**src/rtl/mcs4_pkg.sv**
```systemverilog
// Shared MCS-4 types used by the i4002 debug bridge.
package mcs4;
  typedef logic [3:0] char_t;
endpackage

```
**src/rtl/mcs4_ram_dbg_bridge_if.sv**
```systemverilog
// Host-side request/response stream of the i4002 debug bridge.
interface mcs4_ram_dbg_bridge_if;
  logic        req_valid;
  logic        req_ready;
  logic        req_write;
  logic [11:0] req_addr;
  logic [7:0]  req_wdata;
  logic        rsp_valid;
  logic        rsp_ready;
  logic [7:0]  rsp_rdata;
  logic        rsp_err;
  logic [7:0]  err_count;

  modport master (
    output req_valid, req_write, req_addr, req_wdata, rsp_ready,
    input  req_ready, rsp_valid, rsp_rdata, rsp_err, err_count
  );

  modport slave (
    input  req_valid, req_write, req_addr, req_wdata, rsp_ready,
    output req_ready, rsp_valid, rsp_rdata, rsp_err, err_count
  );
endinterface

```
**src/rtl/mcs4_ram_dbg_bridge.sv**
```systemverilog
// Host-side master for the i4002 debug port: one request at a time, one
// strobe to every RAM chip, one response per request with timeout detection.
module mcs4_ram_dbg_bridge #(
  parameter int unsigned NUM_RAMS = 4,
  parameter int unsigned TIMEOUT  = 8
) (
  input  logic                          clk,
  input  logic                          rst,
  mcs4_ram_dbg_bridge_if.slave          host,
  output mcs4::char_t [2:0]             dbg_addr,
  output logic [7:0]                    dbg_wdata,
  output logic                          dbg_wen,
  output logic                          dbg_ren,
  input  logic [NUM_RAMS-1:0][7:0]      dbg_rdata,
  input  logic [NUM_RAMS-1:0]           dbg_rdata_vld
);

  localparam int unsigned     TW   = $clog2(TIMEOUT + 1);
  localparam logic [TW-1:0]   TMAX = TW'(TIMEOUT - 1);

  typedef enum logic [1:0] {IDLE, ISSUE, WAIT, RESP} state_t;

  state_t        state_q, state_d;
  logic [11:0]   addr_q, addr_d;
  logic [7:0]    wdata_q, wdata_d;
  logic          wen_q, wen_d;
  logic          ren_q, ren_d;
  logic [TW-1:0] timer_q, timer_d;
  logic [7:0]    rdata_q, rdata_d;
  logic          err_q, err_d;
  logic [7:0]    err_count_q, err_count_d;

  logic          hit;
  logic          multi;
  logic [7:0]    sel_data;

  // Responder scan: lowest-index valid chip wins, any second valid flags a conflict.
  always_comb begin
    hit      = 1'b0;
    multi    = 1'b0;
    sel_data = '0;
    for (int unsigned i = 0; i < NUM_RAMS; i++) begin
      if (dbg_rdata_vld[i]) begin
        if (!hit) begin
          hit      = 1'b1;
          sel_data = dbg_rdata[i];
        end else begin
          multi = 1'b1;
        end
      end
    end
  end

  // Next-state and datapath; strobes are registered so they are high exactly in ISSUE.
  always_comb begin
    state_d     = state_q;
    addr_d      = addr_q;
    wdata_d     = wdata_q;
    wen_d       = 1'b0;
    ren_d       = 1'b0;
    timer_d     = timer_q;
    rdata_d     = rdata_q;
    err_d       = err_q;
    err_count_d = err_count_q;
    unique case (state_q)
      IDLE: begin
        if (host.req_valid) begin
          addr_d  = host.req_addr;
          wdata_d = host.req_wdata;
          wen_d   = host.req_write;
          ren_d   = !host.req_write;
          state_d = ISSUE;
        end
      end
      ISSUE: begin
        if (wen_q) begin
          rdata_d = '0;
          err_d   = 1'b0;
          state_d = RESP;
        end else begin
          timer_d = '0;
          state_d = WAIT;
        end
      end
      WAIT: begin
        if (hit) begin
          rdata_d = sel_data;
          err_d   = multi;
          state_d = RESP;
        end else if (timer_q == TMAX) begin
          rdata_d = '0;
          err_d   = 1'b1;
          state_d = RESP;
        end else begin
          timer_d = timer_q + 1'b1;
        end
      end
      RESP: begin
        if (host.rsp_ready) begin
          state_d = IDLE;
          if (err_q && (err_count_q != 8'hFF)) begin
            err_count_d = err_count_q + 8'd1;
          end
        end
      end
      default: state_d = IDLE;
    endcase
  end

  // State and datapath registers with synchronous reset.
  always_ff @(posedge clk) begin
    if (rst) begin
      state_q     <= IDLE;
      addr_q      <= '0;
      wdata_q     <= '0;
      wen_q       <= 1'b0;
      ren_q       <= 1'b0;
      timer_q     <= '0;
      rdata_q     <= '0;
      err_q       <= 1'b0;
      err_count_q <= '0;
    end else begin
      state_q     <= state_d;
      addr_q      <= addr_d;
      wdata_q     <= wdata_d;
      wen_q       <= wen_d;
      ren_q       <= ren_d;
      timer_q     <= timer_d;
      rdata_q     <= rdata_d;
      err_q       <= err_d;
      err_count_q <= err_count_d;
    end
  end

  assign host.req_ready = (state_q == IDLE);
  assign host.rsp_valid = (state_q == RESP);
  assign host.rsp_rdata = rdata_q;
  assign host.rsp_err   = err_q;
  assign host.err_count = err_count_q;
  assign dbg_addr       = addr_q;
  assign dbg_wdata      = wdata_q;
  assign dbg_wen        = wen_q;
  assign dbg_ren        = ren_q;

endmodule
```
**src/flat_wrapper.sv**
```systemverilog
// flat-port wrapper written by rule: the top's interface ports become plain ports
module mcs4_ram_dbg_bridge_flat 
#(
  parameter int unsigned NUM_RAMS = 4,
  parameter int unsigned TIMEOUT  = 8
)
  (clk, rst, dbg_addr, dbg_wdata, dbg_wen, dbg_ren, dbg_rdata, dbg_rdata_vld, host_req_valid, host_req_write, host_req_addr, host_req_wdata, host_rsp_ready, host_req_ready, host_rsp_valid, host_rsp_rdata, host_rsp_err, host_err_count);
  mcs4_ram_dbg_bridge_if host_i ();
  input  logic clk;
  input  logic rst;
  output mcs4::char_t [2:0] dbg_addr;
  output logic [7:0] dbg_wdata;
  output logic dbg_wen;
  output logic dbg_ren;
  input  logic [NUM_RAMS-1:0][7:0] dbg_rdata;
  input  logic [NUM_RAMS-1:0] dbg_rdata_vld;
  input wire logic [$bits(host_i.req_valid)-1:0] host_req_valid;
  input wire logic [$bits(host_i.req_write)-1:0] host_req_write;
  input wire logic [$bits(host_i.req_addr)-1:0] host_req_addr;
  input wire logic [$bits(host_i.req_wdata)-1:0] host_req_wdata;
  input wire logic [$bits(host_i.rsp_ready)-1:0] host_rsp_ready;
  output wire logic [$bits(host_i.req_ready)-1:0] host_req_ready;
  output wire logic [$bits(host_i.rsp_valid)-1:0] host_rsp_valid;
  output wire logic [$bits(host_i.rsp_rdata)-1:0] host_rsp_rdata;
  output wire logic [$bits(host_i.rsp_err)-1:0] host_rsp_err;
  output wire logic [$bits(host_i.err_count)-1:0] host_err_count;
  assign host_i.req_valid = host_req_valid;
  assign host_i.req_write = host_req_write;
  assign host_i.req_addr = host_req_addr;
  assign host_i.req_wdata = host_req_wdata;
  assign host_i.rsp_ready = host_rsp_ready;
  assign host_req_ready = host_i.req_ready;
  assign host_rsp_valid = host_i.rsp_valid;
  assign host_rsp_rdata = host_i.rsp_rdata;
  assign host_rsp_err = host_i.rsp_err;
  assign host_err_count = host_i.err_count;
  mcs4_ram_dbg_bridge #(.NUM_RAMS(NUM_RAMS), .TIMEOUT(TIMEOUT)) u_core (.clk(clk), .rst(rst), .host(host_i), .dbg_addr(dbg_addr), .dbg_wdata(dbg_wdata), .dbg_wen(dbg_wen), .dbg_ren(dbg_ren), .dbg_rdata(dbg_rdata), .dbg_rdata_vld(dbg_rdata_vld));
endmodule
```
**config.mk**
```make
export PLATFORM = asap7
export DESIGN_NAME = mcs4_ram_dbg_bridge_flat
export DESIGN_NICKNAME = d
export VERILOG_FILES = /design/src/rtl/mcs4_pkg.sv /design/src/rtl/mcs4_ram_dbg_bridge_if.sv /design/src/rtl/mcs4_ram_dbg_bridge.sv /design/src/flat_wrapper.sv
export SDC_FILE = /design/constraint.sdc
export NUM_CORES = 1
export LEC_CHECK = 0
export ABC_AREA = 1
export BUFFER_PORTS_ARGS = -buffer_cell BUFx2_ASAP7_75t_R
export CAP_MARGIN = 30
export CORE_ASPECT_RATIO = 0.9
export CORE_MARGIN = 1.5
export CORE_UTILIZATION = 52
export CORNER = TC
export CTS_CLUSTER_DIAMETER = 25
export DETAILED_ROUTE_END_ITERATION = 10
export HOLD_SLACK_MARGIN = 10.0
export PLACE_DENSITY_LB_ADDON = 0.05
export REMOVE_ABC_BUFFERS = 1
export SLEW_MARGIN = 20
export SYNTH_ARGS = -nofsm -noshare
export SYNTH_HDL_FRONTEND = slang
export SYNTH_SLANG_ARGS = --single-unit
export TNS_END_PERCENT = 30
```
**constraint.sdc**
```tcl
# times in ps, capacitances in fF
create_clock -name clk -period 275 [get_ports clk]
set_input_delay 55 -clock clk [delete_from_list [all_inputs] [get_ports clk]]
set_output_delay 55 -clock clk [all_outputs]
set_load 2 [all_outputs]
```
======== Yosys cells after proc, flatten, opt, wreduce, memory -nomap -nowiden ========
Index checks and enable logic that the tools add are counted.
operators by class
  add/subtract/negate cells ............... 2
  equal/unequal tests ..................... 12
  mux-type cells .......................... 35
  bitwise gates (word level) .............. 2
  reductions and logical operators ........ 10
operators with widths
  operator               number
  $mux W8                10
  $pmux W8 S2            1
  $mux W1                14
  $mux W4                3
  $ne A2 B2 Y1 const B   5
  $reduce_and A3 Y1      3
  $add A8 B1 Y8 const B  1
  $mux W2                4
  $ne A8 B8 Y1 const B   1
  $pmux W2 S4            1
  $pmux W4 S2            1
  $add A4 B1 Y4 const B  1
  $eq A2 B2 Y1 const B   2
  $eq A4 B3 Y1 const B   1
  $reduce_and A4 Y1      1
  $ne A3 B1 Y1 const B   1
  $reduce_or A3 Y1       1
  $eq A2 B1 Y1 const B   1
  $logic_not A2 Y1       1
  $ne A2 B1 Y1 const B   1
  $not A1 Y1             2
  $pmux W1 S2            1
  $reduce_and A2 Y1      1
  $reduce_bool A2 Y1     1
  other kinds (2)        2
storage, ports and cells
  bits in registers ....................... 45
  bits of input ports ..................... 61
  output and inout port bits .............. 41
  word-level logic and storage cells ...... 70

======== Depth between registers and ports, before layout ========
Gate-level depths: netlist of the first run.
  word-level depth ........................ 9
  depth in mapped cells ................... 8
  depth with buffers taken out ............ 7

======== Least setup slack after synthesis of the first run ========
No wires, ideal clock.
  kind .................................... input port to flip-flop
  start ................................... input port dbg_rdata_vld[1]
  end ..................................... register u_core.rdata_q[5], in the netlist u_core.host.rsp_rdata[5]
  library setup time ...................... 21.6 ps
  arrival ................................. 219.7 ps
  required time ........................... 253.4 ps
  setup slack ............................. 33.6 ps
  cell stages on the path ................. 7
  path buffers ............................ 0
  cell sequence ........................... NOR2x2 NAND2x2 NOR2x2 INVx4 OAI21x1 NAND2x1 AOI21x1
on the way
  longest elaborated chain between the ends .. 7
  elaborated cells between the ends (all ways) .. 12
  classes of those cells .................. 1 x eq/ne; 10 x mux; 1 x reduce/logical
ends and longest elaborated chain
  element                             line                        RTL
  start, declared                     flat_wrapper.sv:16          input logic [NUM_RAMS-1:0] dbg_rdata_vld;
  $mux W8 or $mux W1 (tied branches)  mcs4_ram_dbg_bridge.sv:43   if (dbg_rdata_vld[i]) begin
  $mux W8                             mcs4_ram_dbg_bridge.sv:44   if (!hit) begin
  $mux W8                             mcs4_ram_dbg_bridge.sv:43
  $mux W8                             mcs4_ram_dbg_bridge.sv:44
  $mux W8                             mcs4_ram_dbg_bridge.sv:43
  $mux W8                             mcs4_ram_dbg_bridge.sv:86   if (hit) begin
  $pmux W8 S2                         mcs4_ram_dbg_bridge.sv:65   unique case (state_q)
  end signal, assigned                mcs4_ram_dbg_bridge.sv:129  rdata_q <= rdata_d;
  end, declared                       mcs4_ram_dbg_bridge.sv:29   logic [7:0] rdata_q, rdata_d;
Several ways; a longest one is shown, not always the timed one.
A chain may end at the register's enable or synchronous reset.

======== Worst setup path after layout of the first run ========
  start ................................... register u_core.state_q[1]
  end ..................................... output port host_rsp_valid
on the way
  longest elaborated chain between the ends .. 1
ends and longest elaborated chain
  element                 line                        RTL
  start, declared         mcs4_ram_dbg_bridge.sv:23   state_t state_q, state_d;
  start signal, assigned  mcs4_ram_dbg_bridge.sv:123  state_q <= state_d;
  $eq A2 B2 Y1            mcs4_ram_dbg_bridge.sv:136  assign host.rsp_valid = (state_q == RESP);
  end, declared           flat_wrapper.sv:23          output wire logic [$bits(host_i.rsp_valid)-1:0] host_rsp_valid;
Every way passes these cells.

==> flow_summary.yaml, run 1 <==
timing:
  min_period_ps: 259
  final-hold-violation-count: 0
  slew_headroom: 0.541
  whs_ps: 14.6
  setup_tns_ps: 0
  post-route-period-util: 0.942
  fmax_ghz: 3.86
  slew_viol_final: 0
  skew_ps: 6.87
  setup_ws_ps: 15.9
  setup_violations: 0
  rsz0062_at_grt: "false"
  worst_slew_pin_slew_ps: 147
yosys:
  synth_compound_gate_area_share: 0.247
  synth_fa_ha_area_frac: 0
  synth-seq-cells: 45
  ys_seq_area_frac: 0.340
  async_flop_share: 0
  yosys.area_share.simple: 0.256
  synthXorXnorAreaFrac: 0.0249
  synthCells: 345
  ys.flop_type: "DFFHQNx1"
  ys_top_cells_by_count: "INVx1, NAND2x1, DFFHQNx1, AOI21x1, OA211x2"
  yosys_warnings: 1
  synth.cell_area_um2: 38.6
  yosysMostFrequentCell: "INVx1"
  synth.largest_area_cell: "DFFHQNx1"
  syn_area_per_cell_um2: 0.112
  synth.area.top_cells: "DFFHQNx1, NAND2x1, INVx1"
  ys_types: 22
  synth_top_area_frac: 0.340
  synth_comb_area_leader: "simple AND/OR/NAND/NOR gates"
drt:
  drt_first_pass_iters: 3
  drt-wirelength-per-cell_um: 1.53
  via_per_inst: 5.72
  route.detailed.drc: 0
  vias: 2896
  wirelength_um: 772
  postRouteAntennaNets: 0
  drt_iter0_drc: 52
critical_path:
  r2r_slack_ps: 22
  worst_setup_path_start_kind: "flip-flop"
  cp.required_ps: 220
  cp-end-kind: "output port"
  max_stage_delay_ps: 85
  arrival_ps: 204
  timing.rr.end: "u_core.host.rsp_rdata[0]"
  cp_max_fo: 8
  path_cells: "NOR2x1 -> BUFx2"
  worstSetupPathType: "reg2out"
  reg2reg_depth: 5
  r2r_start: "u_core.state_q[1]"
  crit_slowest_cell: "DFFHQNx1"
  crit_path_end: "host_rsp_valid"
  worstSetupStartpoint: "u_core.state_q[1]"
floorplanning:
  ios: 102
  die-area_um2: 135
  core_area_um2: 70.6
  rows: 29
  die_w_um: 12.1
  start_util: 0.547
  die_h_um: 11.2
global_route:
  grt_pass1_wl_mm: 1.25
  grt_max_degree: 43
  grtUsageTotal: 0.0704
  gr-total-overflow: 0
  grt_pass1_vias: 2808
power_and_ir_drop:
  power.density_nw_per_um2: 9170
  ir_drop_mv: 2.56
  leakage_nw: 40.1
cts:
  clk_latency_ps: 56
  clockBufferDepth: 2
  clk_pin_slew_ps: 43
  ctsResizeCount: 0
  cts_hold_buf: 1
  cts_tree: "built"
  cts_setup_buffers: 0
  cts_root_buf: "BUFx2"
  h-tree-depth: 2
  cts_made_buffers: 5
  cts.sinks: 45
placed_design:
  dp_hpwl_um: 639
  dp.cells: 497
  pre_cts_slack_ps: 22.4
  io_buffers: 101
  place_congestion: 0.527
cells_and_area:
  fin_cells: 506
  area_growth_pct: 24.4
  n_antenna_cell: 0
  drive_gt1_frac: 0.355
  nFillCells: 462
  nets: 508
min_path:
  min-delay-path-class: "in2reg"
job:
  cap_violations: 0
outcome:
  status: "complete, no violations"
flip-flops by register name, indices dropped and copies added (netlist names):
name	count
u_core.host.err_count	8
u_core.host.rsp_err	1
u_core.host.rsp_rdata	8
u_core.timer_q	4
u_core.dbg_addr	12
u_core.dbg_ren	1
u_core.dbg_wdata	8
u_core.dbg_wen	1
u_core.state_q	2
layer usage:
layer | share of wire | track usage | vias to the layer above | wire length [µm]
M2 | 0.37 | 0.147 | 1428 | 289
M3 | 0.41 | 0.121 | 159 | 316
M7 | 0 | 0 | - | 0
M1 | - | - | 1251 | -
M4 | 0.13 | 0.0450 | 58 | 102
M6 | 0 | 0 | 0 | 0
M5 | 0.083 | 0.0360 | 0 | 64
area by class of cell:
type | instances | area [µm²] | share of cell area
Clock inverter | 1 | 0.0729 | 0.00152
Sequential cell | 45 | 13.1 | 0.273
Inverter | 91 | 4.05 | 0.0844
Multi-Input combinational cell | 195 | 20.4 | 0.425
Timing Repair Buffer | 109 | 8.11 | 0.169
Tap cell | 58 | 1.69 | 0.0352
Clock buffer | 7 | 0.554 | 0.0115
power breakdown:
part           total [mW]  leakage, nW  switching (mW)  internal [mW]
Sequential          0.218         10.0         0.00517          0.213
Combinational       0.129         29.4          0.0725         0.0562
Clock              0.0934        0.622          0.0631         0.0303
stage by stage:
| step | instance area (µm²) | power, mW | utilization |
|---|---|---|---|
| 2_1_floorplan | 37.6 | 0.311 | - |
| 3_3_place_gp | 47.3 | 0.356 | 0.670 |
| 3_5_place_dp | 47.3 | 0.357 | 0.670 |
| 4_1_cts | 48.0 | 0.443 | 0.680 |
| 5_1_grt | 48.0 | 0.455 | 0.680 |
| 6_report | 48.0 | 0.440 | 0.680 |
cell families (layout without fill, tap and decap cells):
family	Yosys count	after routing
xor+xnor	6	6
simple gates	106	106
compound gates	83	83
buf+inv	105	208
flops	45	45
critical path: cells and delay by family (launching register included):
family / cells / cell delay [ps]
flops: 1 / 85
simple gates: 1 / 34
buf+inv: 1 / 31
layout by cell type (no fill, tap or decap):
cell / synthesis / final
INVx3: 0 / 1
BUFx2: 14 / 108
NOR2x2: 2 / 2
NOR2x1: 15 / 15
BUFx6f: 0 / 1
OR3x1: 2 / 2
XOR2x2: 5 / 5
DFFHQNx1: 45 / 45
OAI21x1: 17 / 17
AND3x1: 5 / 5
OA211x2: 20 / 20
AO21x1: 4 / 4
XNOR2x2: 1 / 1
NAND3x1: 2 / 2
AND2x2: 1 / 1
INVx2: 2 / 2
INVx4: 1 / 1
NAND2x2: 1 / 1
NAND2x1: 74 / 74
OA21x2: 9 / 9
INVx1: 88 / 88
BUFx4f: 0 / 1
AOI211x1: 2 / 2
NOR3x1: 4 / 4
AOI21x1: 31 / 31
BUFx3: 0 / 6
worst min-delay path by stage:
stage	end	slack, ps	cells after the start	startpoint
after floorplan	u_core.host.err_count[1]	50	1	rst
after global placement	u_core.host.err_count[7]	60	1	u_core.host.err_count[7]
after detailed placement	u_core.host.err_count[7]	61	1	u_core.host.err_count[7]
after CTS	u_core.state_q[1]	14	2	host_rsp_ready
after global routing	u_core.state_q[1]	13	2	host_rsp_ready
final	u_core.state_q[1]	15	2	host_rsp_ready
Power figures use the tool's default switching activity.
==> run 2: changes to the inputs <==
--- a/config.mk
+++ b/config.mk
@@ -10,13 +10,12 @@
 export CAP_MARGIN = 30
 export CORE_ASPECT_RATIO = 0.9
 export CORE_MARGIN = 1.5
-export CORE_UTILIZATION = 52
+export CORE_UTILIZATION = 45
 export CORNER = TC
 export CTS_CLUSTER_DIAMETER = 25
 export DETAILED_ROUTE_END_ITERATION = 10
 export HOLD_SLACK_MARGIN = 10.0
 export PLACE_DENSITY_LB_ADDON = 0.05
-export REMOVE_ABC_BUFFERS = 1
 export SLEW_MARGIN = 20
 export SYNTH_ARGS = -nofsm -noshare
 export SYNTH_HDL_FRONTEND = slang
==> flow_summary.yaml, run 2 (synthesized netlist as in run 1, its figures left out) <==
cells_and_area:
  nets: 511
  largest_reg_flops: 12
  layout_common_cells: "BUFx2, INVx1, NAND2x1, DFFHQNx1, AOI21x1"
  nFillCells: 511
  area_growth_pct: 26.7
  layout_commonest_cell: "BUFx2"
  n_antenna_cell: 0
  final_core_util: 0.582
  drive_gt1_frac: 0.359
critical_path:
  max_stage_delay_ps: 71
  cp.required_ps: 220
  worst_setup_path_start_kind: "flip-flop"
  cp.depth: 3
  arrival_ps: 207
  r2r_slack_ps: 28
  cp_max_fo: 6
  path_buf_inv: 2
  cp_top_family: "flip-flops"
  crit_slowest_cell: "DFFHQNx1"
  cp-end-kind: "output port"
  worstSetupPathType: "reg2out"
  worstSetupStartpoint: "u_core.state_q[1]"
  crit_path_end: "host_req_ready"
  reg2reg_depth: 6
  path_cells: "BUFx3 -> AND2x2 -> BUFx2"
  timing.rr.end: "u_core.host.rsp_rdata[7]"
  r2r_start: "u_core.timer_q[1]"
power_and_ir_drop:
  sequentialPowerShare: 0.444
  combPwrFrac: 0.265
  leakage_nw: 41.3
  ir_drop_mv: 2.82
  p_int_mw: 0.342
  p_sw_frac: 0.300
  power.density_nw_per_um2: 10000
  p_clk_frac: 0.291
  p_switching_mw: 0.147
floorplanning:
  start_util: 0.460
  ios: 102
  die_w_um: 12.8
  die_h_um: 11.8
  rows: 32
  die-area_um2: 150
  core_area_um2: 84.0
placed_design:
  io_buffers: 101
  place_congestion: 0.510
  pre_cts_slack_ps: 24.9
  dp_hpwl_um: 632
cts:
  cts.sinks: 45
  cts_tree: "built"
  cts_root_buf: "BUFx2"
  h-tree-depth: 2
  cts_made_buffers: 5
  cts_setup_buffers: 0
  clockBufferDepth: 2
  clk_latency_ps: 58
  clk_pin_slew_ps: 48
timing:
  rsz0062_at_grt: "false"
  slew_headroom: 0.702
  skew_ps: 6.57
  post-route-period-util: 0.953
  min_period_ps: 262
  setup_tns_ps: 0
  final-hold-violation-count: 0
  setup_violations: 0
  setup_ws_ps: 12.8
  worst_slew_pin_slew_ps: 95.4
  fmax_ghz: 3.81
  slew_viol_final: 0
global_route:
  gr-total-overflow: 0
  grt_pass1_wl_mm: 1.24
  grtUsageTotal: 0.0622
  grt_max_degree: 43
  grt_pass1_vias: 2767
drt:
  wirelength_um: 750
  via_per_inst: 5.58
  postRouteAntennaNets: 0
  drt-wirelength-per-cell_um: 1.46
  route.detailed.drc: 0
  drt_first_pass_iters: 4
  vias: 2873
  drt_iter0_drc: 24
outcome:
  status: "complete, no violations"
yosys:
  syn_nets: 406
min_path:
  hold_path_depth: 4
  min-delay-path-class: "in2reg"
job:
  cap_violations: 0
-- run 2: cell count changes in the layout (fill, tap and decap cells not counted), sizes merged --
cell,delta
BUF,+3
-- run 2: cell type report --
| class | instances | area, µm² | area share |
|---|---|---|---|
| Sequential cell | 45 | 13.1 | 0.268 |
| Tap cell | 64 | 1.87 | 0.0382 |
| Timing Repair Buffer | 112 | 8.35 | 0.171 |
| Clock inverter | 1 | 0.117 | 0.00238 |
| Clock buffer | 7 | 1.01 | 0.0206 |
| Inverter | 91 | 4.05 | 0.0829 |
| Multi-Input combinational cell | 195 | 20.4 | 0.417 |
-- run 2: worst reg2reg max path: stages (launching register included) --
cell and delay, ps:
DFFHQNx1 77, NOR2x1 25, NAND2x1 22, OAI21x1 19, OAI21x1 52, NAND2x1 23, AOI21x1 14
-- run 2: metal layers --
metal | global-route usage | routed length, µm | vias to the layer above
M1 | - | - | 1257
M2 | 0.137 | 313 | 1418
M3 | 0.110 | 308 | 138
M4 | 0.0332 | 74 | 60
M5 | 0.0269 | 54 | 0
M6 | 0 | 0 | 0
M7 | 0 | 0 | -
-- run 2: how the worst min path moves through the flow --
stage / start / to / slack, ps
CTS: host_rsp_ready / u_core.state_q[1] / 11
floorplan: host_rsp_ready / u_core.state_q[1] / 58
finish: rst / u_core.host.err_count[6] / 24
global placement: u_core.host.err_count[7] / u_core.host.err_count[7] / 60
global route: rst / u_core.host.err_count[6] / 23
detailed placement: u_core.host.err_count[7] / u_core.host.err_count[7] / 61
-- run 2: power by group through the flow --
stage	logic (mW)	clock network, mW	registers (mW)
after global placement	0.130	0	0.226
after CTS	0.131	0.144	0.217
after global routing	0.138	0.149	0.218
final	0.130	0.142	0.217
after detailed placement	0.131	0	0.226
after floorplan	0.0917	0	0.225
-- run 2: timing repair --
action | in CTS | in global routing
endpoints found under the hold margin | 1 | 1
endpoints found under the setup margin | 0 | 0
gates resized for setup | 0 | 0
hold buffers | 1 | 1
-- run 2: stage by stage --
step	std cells	power (mW)	hold slack, ps	instance area, µm²
after detailed placement	505	0.357	60.6	47.6
final	515	0.489	24.4	48.9
after global placement	505	0.356	60.2	47.6
after global routing	515	0.505	22.9	48.9
after CTS	514	0.492	10.7	48.8
after floorplan	345	0.317	58.1	38.6
==> run 3: changes to the inputs <==
==> constraint.sdc (replaced) <==
# times in ps, capacitances in fF
create_clock -name clk -period 275 [get_ports clk]
set_input_delay 55 -clock clk [delete_from_list [all_inputs] [get_ports clk]]
set_output_delay 55 -clock clk [all_outputs]
set_load 5 [all_outputs]
==> flow_summary.yaml, run 3 (synthesized netlist as in run 1, its figures left out) <==
outcome:
  status: "complete, no violations"
job:
  cap_violations: 0
cts:
  clk_latency_ps: 58
  h-tree-depth: 2
  cts_tree: "built"
  clk_pin_slew_ps: 48
  cts_made_buffers: 5
  cts_root_buf: "BUFx2"
  cts.sinks: 45
  clockBufferDepth: 2
timing:
  post-route-period-util: 0.952
  slew_headroom: 0.699
  slew_viol_final: 0
  setup_violations: 0
  worst_slew_pin_slew_ps: 96.4
  min_period_ps: 262
  setup_tns_ps: 0
  rsz0062_at_grt: "false"
  final-hold-violation-count: 0
  fmax_ghz: 3.82
  skew_ps: 6.38
floorplanning:
  die-area_um2: 150
  start_util: 0.460
  die_w_um: 12.8
  ios: 102
  core_area_um2: 84.0
  rows: 32
  die_h_um: 11.8
critical_path:
  worstSetupPathType: "reg2out"
  cp.required_ps: 220
  timing.rr.end: "u_core.host.rsp_rdata[7]"
  cp_max_fo: 6
  reg2reg_depth: 6
  max_stage_delay_ps: 67
  crit_path_end: "host_req_ready"
  worst_setup_path_start_kind: "flip-flop"
  crit_slowest_cell: "DFFHQNx1"
  path_cells: "BUFx3 -> AND2x2 -> BUFx2"
  cp-end-kind: "output port"
  arrival_ps: 207
  r2r_slack_ps: 27
  r2r_start: "u_core.state_q[1]"
  worstSetupStartpoint: "u_core.state_q[1]"
placed_design:
  io_buffers: 101
  dp_hpwl_um: 632
  place_congestion: 0.510
  dp.cells: 505
drt:
  postRouteAntennaNets: 0
  wirelength_um: 754
  vias: 2923
  route.detailed.drc: 0
  drt_first_pass_iters: 2
  drt_iter0_drc: 26
  drt-wirelength-per-cell_um: 1.46
  via_per_inst: 5.65
cells_and_area:
  nets: 513
  area_growth_pct: 27.2
  n_antenna_cell: 0
  largest_reg_flops: 12
  layout_common_cells: "BUFx2, INVx1, NAND2x1, DFFHQNx1, AOI21x1"
  fin_cells: 517
  layout_commonest_cell: "BUFx2"
  drive_gt1_frac: 0.362
  nFillCells: 510
global_route:
  use_m3: 0.110
  grt_pass1_wl_mm: 1.24
  gr-total-overflow: 0
  use_m2: 0.137
  grt.busiest_layer: "M2"
  grtUsageTotal: 0.0622
  grt_max_degree: 43
  grt_pass1_vias: 2767
  use_m4: 0.0332
power_and_ir_drop:
  ir_drop_mv: 2.94
  leakage_nw: 41.6
  power.density_nw_per_um2: 10300
min_path:
  hp-start: "rst"
  min-delay-path-class: "in2reg"
yosys:
  syn_nets: 406
run 3: cell types whose count changed in the layout (fill, tap and decap cells not counted), sizes merged:
| cell | previous run | this run |
|---|---|---|
| BUF | 119 | 121 |
run 3: cell type report:
class / count / area (µm²) / share of cell area
Inverter: 91 / 4.05 / 0.0826
Sequential cell: 45 / 13.1 / 0.267
Tap cell: 64 / 1.87 / 0.0380
Clock buffer: 7 / 1.01 / 0.0205
Multi-Input combinational cell: 195 / 20.4 / 0.416
Timing Repair Buffer: 114 / 8.53 / 0.174
Clock inverter: 1 / 0.117 / 0.00238
run 3: metal layers:
metal	share of wire	wire length, µm	up-vias
M7	0	0	-
M6	0	0	0
M5	0.073	55	0
M4	0.098	74	64
M3	0.41	311	143
M2	0.42	313	1455
M1	-	-	1261
run 3: how the worst min path moves through the flow:
stage               depth (start not counted)                        to
floorplan                                   1            u_core.dbg_wen
global placement                            1  u_core.host.err_count[7]
detailed placement                          1  u_core.host.err_count[7]
CTS                                         2         u_core.state_q[1]
global route                                4  u_core.host.err_count[6]
finish                                      4  u_core.host.err_count[6]
run 3: what timing repair did:
item / in CTS / in global routing
gates resized for setup: 0 / 0
hold buffers: 1 / 1
hold endpoints to repair: 1 / 1
setup buffers: 0 / 2
setup endpoints to repair: 0 / 1
run 3: metrics by stage:
stage                     setup slack, ps  utilization  cell area, µm²  power (mW)  hold WS (ps)
after global routing                 5.03        0.585            49.1       0.523          22.9
after global placement               27.8        0.567            47.6       0.372          60.2
final                                13.2        0.585            49.1       0.507          24.5
after floorplan                      33.5            -            38.6       0.333          58.3
after CTS                            6.30        0.582            48.8       0.509          10.7
after detailed placement             24.9        0.567            47.6       0.373          60.6
run 3: report_power, final:
group,switching [mW],leakage [nW],internal [mW]
sequential,0.00422,10.0,0.213
clock,0.0697,1.52,0.0724
combinational,0.0893,30.0,0.0586
total,0.163,41.6,0.344
run 3: critical path, delay by kind of cell, from the launching register on:
family	cells	cell delay, ps
flip-flops	1	67
buffers and inverters	2	57
AND/OR/NAND/NOR	1	24
